<file path="config.mk">
export PLATFORM = ihp-sg13g2
export DESIGN_NAME = tick_period_monitor
export DESIGN_NICKNAME = d
export VERILOG_FILES = /design/src/rtl/tick_period_monitor.sv
export SDC_FILE = /design/constraint.sdc
export NUM_CORES = 1
export LEC_CHECK = 0
export ABC_AREA = 1
export BUFFER_PORTS_ARGS = -buffer_cell sg13g2_buf_2
export CAP_MARGIN = 20
export CORE_MARGIN = 20
export CORE_UTILIZATION = 48
export DETAILED_ROUTE_END_ITERATION = 8
export PLACE_DENSITY_LB_ADDON = 0.12
export SKIP_CTS_REPAIR_TIMING = 1
export SKIP_LAST_GASP = 1
export SLEW_MARGIN = 0
export SYNTH_ARGS = -nofsm -noshare
export SYNTH_HDL_FRONTEND = slang
export SYNTH_SLANG_ARGS = --single-unit
</file>
<file path="constraint.sdc">
create_clock -name clk -period 1.05 [get_ports clk]
set_clock_uncertainty 0.1 [all_clocks]
set_input_delay 0.1575 -clock clk [delete_from_list [all_inputs] [get_ports clk]]
set_output_delay 0.1575 -clock clk [all_outputs]
set_load 0.02 [all_outputs]
</file>
<file path="src/rtl/tick_period_monitor.sv">
// Recovers a tick generator's programmed max_cnt from the spacing of its ticks,
// declares lock after LOCK_COUNT equal periods, and flags changes and dropouts.
module tick_period_monitor #(
    parameter int WIDTH      = 8,
    parameter int LOCK_COUNT = 4
) (
    input  logic             clk,
    input  logic             reset,
    input  logic             enable,
    input  logic             tick_in,
    output logic [WIDTH-1:0] period_out,
    output logic             period_valid,
    output logic             locked,
    output logic             mismatch,
    output logic             timeout_err
);

    // One spare count of headroom so a post-mismatch relock with LOCK_COUNT=1 cannot wrap.
    localparam int MW = $clog2(LOCK_COUNT + 2);

    localparam logic [WIDTH-1:0] CNT_ZERO = {WIDTH{1'b0}};
    localparam logic [WIDTH-1:0] CNT_ONE  = {{(WIDTH-1){1'b0}}, 1'b1};
    localparam logic [WIDTH-1:0] CNT_MAX  = {WIDTH{1'b1}};
    localparam logic [MW-1:0]    M_ZERO   = {MW{1'b0}};
    localparam logic [MW-1:0]    M_ONE    = {{(MW-1){1'b0}}, 1'b1};
    localparam logic [MW-1:0]    M_LOCK   = MW'(LOCK_COUNT);

    typedef enum logic [1:0] {
        IDLE    = 2'd0,
        MEASURE = 2'd1,
        LOCKED  = 2'd2
    } state_t;

    state_t           state_r, state_s;
    logic [WIDTH-1:0] cnt_r, cnt_s;
    logic [WIDTH-1:0] ref_r, ref_s;
    logic [MW-1:0]    match_r, match_s;
    logic [MW-1:0]    match_inc_s;
    logic [WIDTH-1:0] period_s;
    logic             valid_s, locked_s, mismatch_s, timeout_s;

    // Next-state and next-output logic for the whole monitor.
    always_comb begin
        state_s     = state_r;
        cnt_s       = cnt_r;
        ref_s       = ref_r;
        match_s     = match_r;
        period_s    = period_out;
        valid_s     = 1'b0;
        locked_s    = locked;
        mismatch_s  = 1'b0;
        timeout_s   = 1'b0;
        match_inc_s = ((match_r == M_ZERO) || (cnt_r != ref_r)) ? M_ONE : (match_r + M_ONE);

        if (!enable) begin
            state_s  = IDLE;
            cnt_s    = CNT_ZERO;
            ref_s    = CNT_ZERO;
            match_s  = M_ZERO;
            period_s = CNT_ZERO;
            locked_s = 1'b0;
        end else begin
            case (state_r)
                IDLE: begin
                    cnt_s = CNT_ZERO;
                    if (tick_in) begin
                        state_s = MEASURE;
                    end else begin
                        state_s = IDLE;
                    end
                end
                MEASURE: begin
                    if (tick_in) begin
                        cnt_s    = CNT_ZERO;
                        period_s = cnt_r;
                        valid_s  = 1'b1;
                        match_s  = match_inc_s;
                        if (match_inc_s == M_ONE) begin
                            ref_s = cnt_r;
                        end else begin
                            ref_s = ref_r;
                        end
                        if (match_inc_s >= M_LOCK) begin
                            locked_s = 1'b1;
                            state_s  = LOCKED;
                        end else begin
                            state_s  = MEASURE;
                        end
                    end else if (cnt_r == CNT_MAX) begin
                        timeout_s = 1'b1;
                        locked_s  = 1'b0;
                        match_s   = M_ZERO;
                        cnt_s     = CNT_ZERO;
                        state_s   = IDLE;
                    end else begin
                        cnt_s = cnt_r + CNT_ONE;
                    end
                end
                LOCKED: begin
                    if (tick_in) begin
                        cnt_s    = CNT_ZERO;
                        period_s = cnt_r;
                        valid_s  = 1'b1;
                        if (cnt_r != ref_r) begin
                            mismatch_s = 1'b1;
                            locked_s   = 1'b0;
                            ref_s      = cnt_r;
                            match_s    = M_ONE;
                            state_s    = MEASURE;
                        end else begin
                            state_s    = LOCKED;
                        end
                    end else if (cnt_r == CNT_MAX) begin
                        timeout_s = 1'b1;
                        locked_s  = 1'b0;
                        match_s   = M_ZERO;
                        cnt_s     = CNT_ZERO;
                        state_s   = IDLE;
                    end else begin
                        cnt_s = cnt_r + CNT_ONE;
                    end
                end
                default: begin
                    state_s  = IDLE;
                    cnt_s    = CNT_ZERO;
                    match_s  = M_ZERO;
                    locked_s = 1'b0;
                end
            endcase
        end
    end

    // FSM state register.
    always_ff @(posedge clk or posedge reset) begin
        if (reset) begin
            state_r <= IDLE;
        end else begin
            state_r <= state_s;
        end
    end

    // Datapath and registered outputs.
    always_ff @(posedge clk or posedge reset) begin
        if (reset) begin
            cnt_r        <= CNT_ZERO;
            ref_r        <= CNT_ZERO;
            match_r      <= M_ZERO;
            period_out   <= CNT_ZERO;
            period_valid <= 1'b0;
            locked       <= 1'b0;
            mismatch     <= 1'b0;
            timeout_err  <= 1'b0;
        end else begin
            cnt_r        <= cnt_s;
            ref_r        <= ref_s;
            match_r      <= match_s;
            period_out   <= period_s;
            period_valid <= valid_s;
            locked       <= locked_s;
            mismatch     <= mismatch_s;
            timeout_err  <= timeout_s;
        end
    end

endmodule

</file>
==> results of run 1 <==
[worst max-delay path, cell delays in order, from the launching register on]
cell	delay [ns]
dfrbpq_1	0.21
xnor2_1	0.11
nand2_2	0.07
nor2_2	0.12
nand3_1	0.11
nand2_1	0.06
nand2_2	0.06
nand2_2	0.10
nand2_1	0.07
nand2_1	0.05
[power groups by stage]
stage                     combinational [mW]  sequential [mW]  clock, mW
final                                  0.180             1.72      0.649
after floorplan                       0.0888             1.74          0
after CTS                              0.164             1.72      0.671
after global placement                 0.161             1.74          0
after global routing                   0.199             1.72      0.724
after detailed placement               0.163             1.74          0
[cells by family after synthesis]
kind of cell	synth area share
AND/OR/NAND/NOR	0.351
XOR/XNOR	0.0455
buffers and inverters	0.0511
AO/OA/AOI/OAI	0.0460
flip-flops	0.506
[area by class of cell]
type,instances,share of cell area
clock inverters,7,0.00934
repair buffers,69,0.164
multi-input cells,160,0.366
clock buffers,9,0.0320
inverters,17,0.0280
flip-flops and latches,33,0.401
[flip-flops by register name, indices dropped and copies added, names as in the netlist]
name / flops
cnt_r: 8
period_out: 8
ref_r: 8
match_r: 3
state_r: 2
locked: 1
mismatch: 1
period_valid: 1
timeout_err: 1
[how the worst max path moves through the flow]
stage / from / to / cells past startpoint
detailed placement: ref_r[6] / match_r[2] / 9
global route: ref_r[4] / ref_r[6] / 9
global placement: state_r[0] / period_out[4] / 9
CTS: cnt_r[7] / match_r[2] / 9
finish: ref_r[4] / ref_r[6] / 9
floorplan: cnt_r[3] / ref_r[0] / 9
[per-stage QoR]
stage / util / setup WS, ns / hold WS [ns]
finish: 0.665 / -0.125 / 0.163
global placement: 0.613 / -0.0891 / 0.181
CTS: 0.641 / -0.107 / 0.138
floorplan: - / -0.0178 / 0.142
detailed placement: 0.613 / -0.0885 / 0.181
global route: 0.665 / -0.239 / 0.167
[layer usage]
| layer | vias to the layer above | wire, um |
|---|---|---|
| Metal1 | 859 | - |
| Metal5 | - | 3 |
| Metal2 | 697 | 3180 |
| Metal4 | 2 | 206 |
| Metal3 | 42 | 2670 |
[cells in the mapped netlist (all sizes together)]
cell type  count
nand2         75
dfrbpq        33
nor2          27
inv           17
xnor2         10
nand3b         8
o21ai          8
a21oi          7
nor3           7
nand3          6
buf            5
nor2b          4
nand2b         3
and2           2
nand4          2
a22oi          1
==> summary.md, run 1 <==
| Metric | Value |
|---|---|
| Outcome | `finished with violations` |
| Failing checks | `setup timing` |
| Clock power frac | `0.254` |
| TNS Setup | `-1.67 ns` |
| Post-synth top area cell | `dfrbpq_1` |
| Hold Fails Final Rpt | `0` |
| CTS root buffer | `buf_4` |
| DIE WIDTH | `122 um` |
| Die H | `122 um` |
| R2R Setup Slk | `-0.12 ns` |
| Post-Layout Cell Count | `295` |
| DRC viols | `0` |
| WHS Endpoint | `state_r[1]` |
| Placement-stage cell area | `3760 um2` |
| Routed vias | `~1,600` |
| Reg-to-Reg End | `ref_r[6]` |
| All-Layer GR Usage | `0.0619` |
| Initial DRC count | `57` |
| Fraction of layout cells with a size suffix above 1 | `0.322` |
| First-pass GRT wire length | `10.0 mm` |
| Metal2 usage | `0.154` |
| Max-slew headroom | `0.894` |
| Most common cell after layout, fill and taps aside | `nand2_1` |
| Leak | `approximately 150 nW` |
| Hold path startpoint | `enable` |
| PwrDens | `around 630 nW/um2` |
| Final Power | `2.55 mW` |
| CTS max path bufs | `2` |
| Max Fclk | `~0.85 GHz` |
| Final WL | `6.06 mm` |
| Filler instances | `314` |
| Critical Path Sink Type | `flop` |
| Pin count of the biggest net entering global routing | `9` |
| Avg WL per Cell | `20.5 um` |
| Library cells used by synthesis | `25` |
| CTS H-tree lvls | `3` |
| Setup CP Type | `flop to flop` |
| Peak VDD IR | `approximately 5900 uV` |
| Area occupied by multi-input gates | `1490 um2` |
| Cts bufs inserted | `9` |
| Crit path DAT | `1.17 ns` |
| Metal4 Use GR | `0.00163` |
| Final Cell Area | `4080 um2` |
| Starting Density | `0.521` |
| Syn Inst Count | `roughly 220` |
| Setup repair after global routing missed its margin | `yes` |
| Post-synth net total | `219` |
| Most frequent cells in the layout | `nand2_1, buf_1, nand2_2, dfrbpq_1, buf_2` |
| Internal power | `2.12 mW` |
| Syn-to-layout area delta | `27.7%` |
| Synthesized area | `around 3200 um2` |
| Hold crit path type | `input port to flop` |
| TritonCTS Sinks | `33` |
| Setup violations, final | `17` |
| Worst-case reg-to-reg path depth | `9` |
| GP Congestion | `around 0.47` |
| Core area | `6130 um2` |
| Number of global-route vias before repair | `1,664` |
| CTS tree | `built` |
| CP max FO | `8` |
| Final setup margin | `-0.125 ns` |
| Post-synthesis sequential area ratio | `0.506` |
| Antenna diodes | `0` |
| GRT Max-Usage Layer | `Metal2` |
| Combinational power share | `0.070` |
| Power share of the sequential group | `0.675` |
| Synth Warn # | `1` |
| Row Count | `20` |
| Tap Count | `0` |
| Post-synth top area share | `0.506` |
| Routed Antenna Nets | `0` |
| Die area | `14,800 um2` |
| CTS clk-pin slew, worst paths | `0.04 ns` |
| RR Startpoint | `ref_r[4]` |
| Synth top area cells | `dfrbpq_1, nand2_1, nor2_1` |
| Tcrit/Tclk final | `1.12` |
| Max cap viols | `0` |
| Net Switching | `0.430 mW` |
| Final-stage net count | `just under 300` |
| Clk Latency, worst-skew pair | `approximately 0.22 ns` |
| Post-DR vias/cell | `5.42` |
| Worst EP required | `1.05 ns` |
| Hpwl dp | `4.62 mm` |
| Metal3 Usage GRT | `0.0983` |
| Post-route minimum period | `~1.2 ns` |
| Pins over their fanout limit | `0` |
| Hold Path Depth | `4` |
| Worst Max-Slew Pin Slew | `roughly 0.27 ns` |
| Initial antenna violation count | `0` |
| Syn avg cell area | `14.9 um2` |
| Sw frac | `0.168` |
| GR Overflow Total | `0` |
| Top Ports | `16` |
| Final-report max-slew violation count | `0` |
| Number of synthesized register bits | `33` |
| CP Launch Type | `flop` |
| Dpl cells | `roughly 280` |
| Sequential cell area | `around 1600 um2` |
| Port bufs | `15` |
| TritonRoute pass-1 iters | `4` |
No activity file was read; power rests on OpenSTA's default activity.
==> run 2: changes to the inputs <==
==> constraint.sdc (replaced) <==
create_clock -name clk -period 1.2 [get_ports clk]
set_clock_uncertainty 0.1 [all_clocks]
set_input_delay 0.18 -clock clk [delete_from_list [all_inputs] [get_ports clk]]
set_output_delay 0.18 -clock clk [all_outputs]
set_load 0.02 [all_outputs]
==> run 2 against run 1 <==
Compared with the run above: the flow still finishes with violations (setup timing); fmax shrank 2.7%; non-clock buffer count shrank 16; global-route usage decreased by 0.35 points; critical endpoint is now ref_r[5].
==> summary.md, run 2 (synthesized netlist as in run 1, its figures left out) <==
| Metric | Value |
|---|---|
| CTS max path bufs | `2 (unchanged)` |
| Critical Path Sink Type | `flop` |
| Most common cell after layout, fill and taps aside | `nand2_1` |
| Final-report max-slew violation count | `0 (unchanged)` |
| Routed Antenna Nets | `0 (unchanged)` |
| Slowest-stage cell, CP | `dfrbpq_2` |
| All-Layer GR Usage | `0.0583 (-0.00354)` |
| Tcrit/Tclk final | `1.01 (-0.112)` |
| Hold crit path type | `input port to flop` |
| Buf/Inv on CP | `1 (+1)` |
| Top Registers | `cnt_r x8, period_out x8, ref_r x8` |
| Avg WL per Cell | `20.6 um (+0.29%)` |
| Final Cell Area | `3810 um2 (-6.6%)` |
| CP max FO | `8 (unchanged)` |
| Max-slew headroom | `0.911 (+0.0168)` |
| Post-route minimum period | `1.21 ns (+0.0328 ns)` |
| Final WL | `5.75 mm (-5.1%)` |
| Core area | `6130 um2 (unchanged)` |
| Final-stage net count | `278 (-5.4%)` |
| Number of global-route vias before repair | `1,590 (-4.4%)` |
| Crit path DAT | `1.21 ns (+0.04 ns)` |
| DRC viols | `0 (unchanged)` |
| Initial antenna violation count | `0 (unchanged)` |
| Die area | `14,800 um2 (unchanged)` |
| Die H | `122 um (unchanged)` |
| First-pass GRT wire length | `9.30 mm (-7.1%)` |
| Hpwl dp | `4.46 mm (-3.5%)` |
| Hold Fails Final Rpt | `0 (unchanged)` |
| Critical path's top delay family | `simple AND/OR/NAND/NOR gates` |
| DIE WIDTH | `122 um (unchanged)` |
| Delay of the slowest critical-path stage | `0.24 ns (+0.03 ns)` |
| CTS H-tree lvls | `3 (unchanged)` |
| Worst Max-Slew Pin Slew | `0.224 ns (-0.0421 ns)` |
| Syn-to-layout area delta | `19.3%` |
| Initial DRC count | `57 (unchanged)` |
| CTS tree | `built` |
| Filler instances | `360 (+15%)` |
| TritonCTS Sinks | `33 (unchanged)` |
| Outcome | `finished with violations` |
| Most frequent cells in the layout | `nand2_1, buf_1, dfrbpq_1, inv_1, buf_2` |
| CP Launch Type | `flop` |
| Routed vias | `1,554 (-2.9%)` |
| Max cap viols | `0 (unchanged)` |
| GP Congestion | `0.471 (-0.55%)` |
| Peak VDD IR | `4760 uV (-20%)` |
| Placement-stage cell area | `3540 um2 (-5.7%)` |
| Max Fclk | `0.828 GHz (-2.7%)` |
| Cell breakdown of the critical path | `inv_1 -> nor2_2 -> nor2_2 -> a21oi_1 -> nor2b_2 -> nand2_2 -> nand2_1 -> nand2_1` |
| Setup violations, final | `4 (-13)` |
| Setup CP Type | `flop to flop` |
| Final setup margin | `-0.00735 ns (+0.117 ns)` |
| PwrDens | `580 nW/um2 (-7.4%)` |
| Leak | `156 nW (+2.5%)` |
| Worst EP required | `1.21 ns (+0.16 ns)` |
| Pins over their fanout limit | `0 (unchanged)` |
| Setup repair after global routing missed its margin | `yes` |
| CTS root buffer | `buf_4` |
| Post-DR vias/cell | `5.57 (+2.7%)` |
| Tap Count | `0 (unchanged)` |
| Row Count | `20 (unchanged)` |
| Antenna diodes | `0 (unchanged)` |
| Cts bufs inserted | `9 (unchanged)` |
| TritonRoute pass-1 iters | `4 (unchanged)` |
| Top Ports | `16 (unchanged)` |
| Clk Latency, worst-skew pair | `0.22 ns (about the same)` |
| Starting Density | `0.521 (unchanged)` |
| CTS clk-pin slew, worst paths | `0.04 ns (about the same)` |
| Port bufs | `15 (unchanged)` |
| Pin count of the biggest net entering global routing | `9 (unchanged)` |
| Fraction of layout cells with a size suffix above 1 | `0.258 (-0.0640)` |
| Failing checks | `setup timing` |
| GR Overflow Total | `0 (unchanged)` |
| Hold WS | `0.0625 ns (-0.100 ns)` |
## run 2: changes by cell type in the layout (fill, tap and decap cells not counted), moves of 5 or more
cell,previous run,this run
buf_1,37,28
inv_1,16,22
buf_8,6,0
nand2_2,24,12
nand2_1,51,63
inv_2,6,1
## run 2: worst paths after layout
check	startpoint	end	slack, ns	depth (start not counted)
max	state_r[1]	ref_r[5]	-0.007	8
min	enable	state_r[1]	0.06	3
max reg2reg	state_r[1]	ref_r[5]	-0.007	8
min reg2reg	period_out[4]	period_out[4]	0.19	2
max in group asynchronous	reset	period_out[4]	0.58	4
min in group asynchronous	reset	period_valid	0.09	2
## run 2: power breakdown
part	internal [mW]	switching (mW)
Sequential	1.50	0.00642
Clock	0.292	0.278
Combinational	0.0441	0.0876
Total	1.84	0.372
## run 2: metrics by stage
step	setup WS, ns	setup TNS, ns	cells	util	total power [mW]
global route	-0.104	-1.10	279	0.621	2.29
global placement	-0.0103	-0.0209	260	0.578	1.64
floorplan	0.0996	0	215	-	1.60
finish	-0.00735	-0.0167	279	0.621	2.21
detailed placement	-0.0526	-0.543	260	0.578	1.65
CTS	-0.0776	-0.864	276	0.605	2.21
## run 2: cell type report
type | count | area [um2] | area share
Clock inverter | 7 | 38.1 | 0.0100
Multi-Input combinational cell | 160 | 1460 | 0.384
Inverter | 17 | 99.8 | 0.0262
Clock buffer | 9 | 131 | 0.0343
Sequential cell | 33 | 1630 | 0.428
Timing Repair Buffer | 53 | 446 | 0.117
## run 2: metal layers
metal | share of wire | wire (um) | GRT usage | vias to the layer above
Metal3 | 0.45 | 2560 | 0.0941 | 23
Metal2 | 0.54 | 3100 | 0.145 | 701
Metal4 | 0.015 | 89 | 0 | 0
Metal1 | - | - | - | 830
Metal5 | 0 | 0 | 0 | -
## run 2: worst register-to-register path: stages, from the launching register on
cell      delay [ns]
dfrbpq_2        0.24
inv_1           0.07
nor2_2          0.08
nor2_2          0.07
a21oi_1         0.09
nor2b_2         0.15
nand2_2         0.17
nand2_1         0.07
nand2_1         0.05
==> run 3: changes to the inputs <==
--- a/config.mk
+++ b/config.mk
@@ -11,7 +11,7 @@
 export CORE_MARGIN = 20
 export CORE_UTILIZATION = 48
 export DETAILED_ROUTE_END_ITERATION = 8
-export PLACE_DENSITY_LB_ADDON = 0.12
+export PLACE_DENSITY = 0.78
 export SKIP_CTS_REPAIR_TIMING = 1
 export SKIP_LAST_GASP = 1
 export SLEW_MARGIN = 0
==> run 3 against run 2 <==
Compared with the run above: the run still ends with setup timing unresolved; core utilization is 0.86 points lower; combinational power about the same; critical path depth is the same; first-iteration DRC count decreased by 28%; fmax fell by 2.0%; sequential power about the same; worst setup slack lost 0.025 ns; via count down 5.3%; highest routed layer unchanged.
==> summary.md, run 3 (synthesized netlist as in run 1, its figures left out) <==
| Metric | Value |
|---|---|
| CTS max path bufs | `2 (unchanged)` |
| Clock power frac | `0.257 (about the same)` |
| Final-report max-slew violation count | `0 (unchanged)` |
| CTS root buffer | `buf_4` |
| Number of global-route vias before repair | `1,506 (-5.3%)` |
| All-Layer GR Usage | `0.0510 (-0.00736)` |
| Filler instances | `323 (-10%)` |
| Worst Max-Slew Pin Slew | `0.221 ns (-0.00356 ns)` |
| Routed vias | `1,471 (-5.3%)` |
| TritonCTS Sinks | `33 (unchanged)` |
| Hold crit path type | `input port to flop` |
| Worst-case reg-to-reg path depth | `8 (unchanged)` |
| Pins over their fanout limit | `0 (unchanged)` |
| Tcrit/Tclk final | `1.03 (+0.0205)` |
| Fraction of layout cells with a size suffix above 1 | `0.254 (-0.00439)` |
| Die H | `122 um (unchanged)` |
| Hold path startpoint | `enable` |
| Dpl cells | `250 (-3.8%)` |
| Tap Count | `0 (unchanged)` |
| Antenna diodes | `0 (unchanged)` |
| Cts bufs inserted | `9 (unchanged)` |
| Hpwl dp | `3.85 mm (-14%)` |
| Sw frac | `0.165 (-0.00357)` |
| CTS clk-pin slew, worst paths | `0.04 ns (about the same)` |
| Max-slew headroom | `0.912 (+0.00142)` |
| Starting Density | `0.521 (unchanged)` |
| Critical Path Sink Type | `flop` |
| Top Ports | `16 (unchanged)` |
| CP dominant cell by count | `nand2_1` |
| Port bufs | `15 (unchanged)` |
| Avg WL per Cell | `19.0 um (-7.9%)` |
| Initial DRC count | `41 (-28%)` |
| Worst EP required | `1.20 ns (about the same)` |
| DIE WIDTH | `122 um (unchanged)` |
| DRC viols | `0 (unchanged)` |
| Post-Place Worst Slack | `0.000466 ns (+0.0530 ns)` |
| Crit path DAT | `1.24 ns (+0.03 ns)` |
| CP Launch Type | `flop` |
| Initial antenna violation count | `0 (unchanged)` |
| Core area | `6130 um2 (unchanged)` |
| TritonRoute pass-1 iters | `4 (unchanged)` |
| Row Count | `20 (unchanged)` |
| Post-Layout Cell Count | `272 (-2.5%)` |
| Power share of the sequential group | `0.684 (+0.002)` |
| Final WL | `5.16 mm (-10%)` |
| Post-route minimum period | `1.23 ns (+0.0246 ns)` |
| CTS tree | `built` |
| CP max FO | `4 (-4)` |
| Internal power | `1.84 mW (+0.24%)` |
| Hold Path Depth | `3 (unchanged)` |
| Max cap viols | `0 (unchanged)` |
| Failing checks | `setup timing` |
| Leak | `169 nW (+8.3%)` |
| RR Startpoint | `cnt_r[2]` |
| Setup CP Type | `flop to flop` |
| Peak VDD IR | `5800 uV (+22%)` |
| Net Switching | `0.363 mW (-2.3%)` |
| CTS H-tree lvls | `3 (unchanged)` |
| Max Fclk | `0.812 GHz (-2.0%)` |
| Delay of the slowest critical-path stage | `0.21 ns (-0.03 ns)` |
| Combinational power share | `0.059 (about the same)` |
| Setup repair after global routing missed its margin | `yes` |
| Hold Fails Final Rpt | `0 (unchanged)` |
| R2R Setup Slk | `-0.03 ns (-0.02 ns)` |
| Reg-to-Reg End | `state_r[0]` |
| Post-DR vias/cell | `5.41 (-2.9%)` |
| Critical path's top delay family | `simple AND/OR/NAND/NOR gates` |
| Syn-to-layout area delta | `17.7%` |
| Most common cell after layout, fill and taps aside | `nand2_1` |
| WHS Endpoint | `state_r[1]` |
| First-pass GRT wire length | `8.28 mm (-11%)` |
| Buf/Inv on CP | `0 (-1)` |
| Final setup margin | `-0.0319 ns (-0.0246 ns)` |
| Top Registers | `cnt_r x8, period_out x8, ref_r x8` |
| Cell breakdown of the critical path | `xnor2_1 -> nand2_1 -> nor2_2 -> nand3_1 -> nor2b_1 -> nand2_1 -> nand3_1 -> nand2_1` |
| Final-stage net count | `271 (-2.5%)` |
| Die area | `14,800 um2 (unchanged)` |
| Outcome | `finished with violations` |
| Slowest-stage cell, CP | `dfrbpq_2` |
| Pin count of the biggest net entering global routing | `9 (unchanged)` |
| GR Overflow Total | `0 (unchanged)` |
| Most frequent cells in the layout | `nand2_1, buf_1, inv_1, dfrbpq_1` |
| GP Congestion | `0.458 (-2.8%)` |
| Setup violations, final | `1 (-3)` |
| Clk Latency, worst-skew pair | `0.22 ns (about the same)` |
| Routed Antenna Nets | `0 (unchanged)` |
| PwrDens | `587 nW/um2 (+1.2%)` |
run 3: cell types whose count changed in the layout (fill, tap and decap cells not counted), moves of 2 or more:
cell and delta:
buf_4 -2, dfrbpq_1 -5, nor2b_1 +2, dfrbpq_2 +5
a21oi_2 -2, nor2_2 -2, buf_1 -4, nor2_1 +2
buf_8 +2, buf_2 -3, a21oi_1 +2, nor2b_2 -2
run 3: power by group through the flow:
stage	logic [mW]	registers [mW]	clock network (mW)
6_report	0.130	1.51	0.566
5_1_grt	0.145	1.51	0.630
4_1_cts	0.117	1.50	0.579
3_5_place_dp	0.117	1.52	0
3_3_place_gp	0.116	1.52	0
2_1_floorplan	0.0783	1.52	0
run 3: layout make-up:
type / instances / area [um2] / area share
Clock buffer: 9 / 131 / 0.0348
Clock inverter: 7 / 38.1 / 0.0101
Multi-Input combinational cell: 160 / 1440 / 0.383
Inverter: 17 / 102 / 0.0270
Timing Repair Buffer: 46 / 408 / 0.109
Sequential cell: 33 / 1640 / 0.437
run 3: worst reg2reg max path: cells and delay by family, from the launching register on:
kind	cells	stage delay, ns
xor+xnor	1	0.10
flops	1	0.21
simple gates	7	0.71
run 3: worst max-delay path by stage:
stage | startpoint | to | slack, ns | cells past startpoint
floorplan | cnt_r[0] | ref_r[0] | 0.1 | 9
global placement | cnt_r[2] | match_r[1] | 0.05 | 9
detailed placement | cnt_r[2] | match_r[2] | 0.0005 | 9
CTS | cnt_r[2] | match_r[2] | -0.01 | 9
global route | cnt_r[2] | ref_r[2] | -0.07 | 9
finish | cnt_r[2] | state_r[0] | -0.03 | 8
run 3: per-stage QoR:
| stage | TNS (ns) | cell area, um2 | power [mW] | util | hold slack, ns |
|---|---|---|---|---|---|
| 5_1_grt | -0.807 | 3760 | 2.28 | 0.613 | 0.0465 |
| 2_1_floorplan | 0 | 3190 | 1.60 | - | 0.165 |
| 4_1_cts | -0.00958 | 3640 | 2.20 | 0.594 | 0.0548 |
| 3_5_place_dp | 0 | 3470 | 1.64 | 0.566 | 0.181 |
| 3_3_place_gp | 0 | 3470 | 1.64 | 0.566 | 0.176 |
| 6_report | -0.0319 | 3760 | 2.20 | 0.613 | 0.0647 |
run 3: routing by layer:
metal   vias to the layer above  track usage  routed length, um
Metal5                        -            0                  0
Metal4                        0            0                 62
Metal3                       21       0.0879               2390
Metal2                      640        0.119               2710
Metal1                      810            -                  -
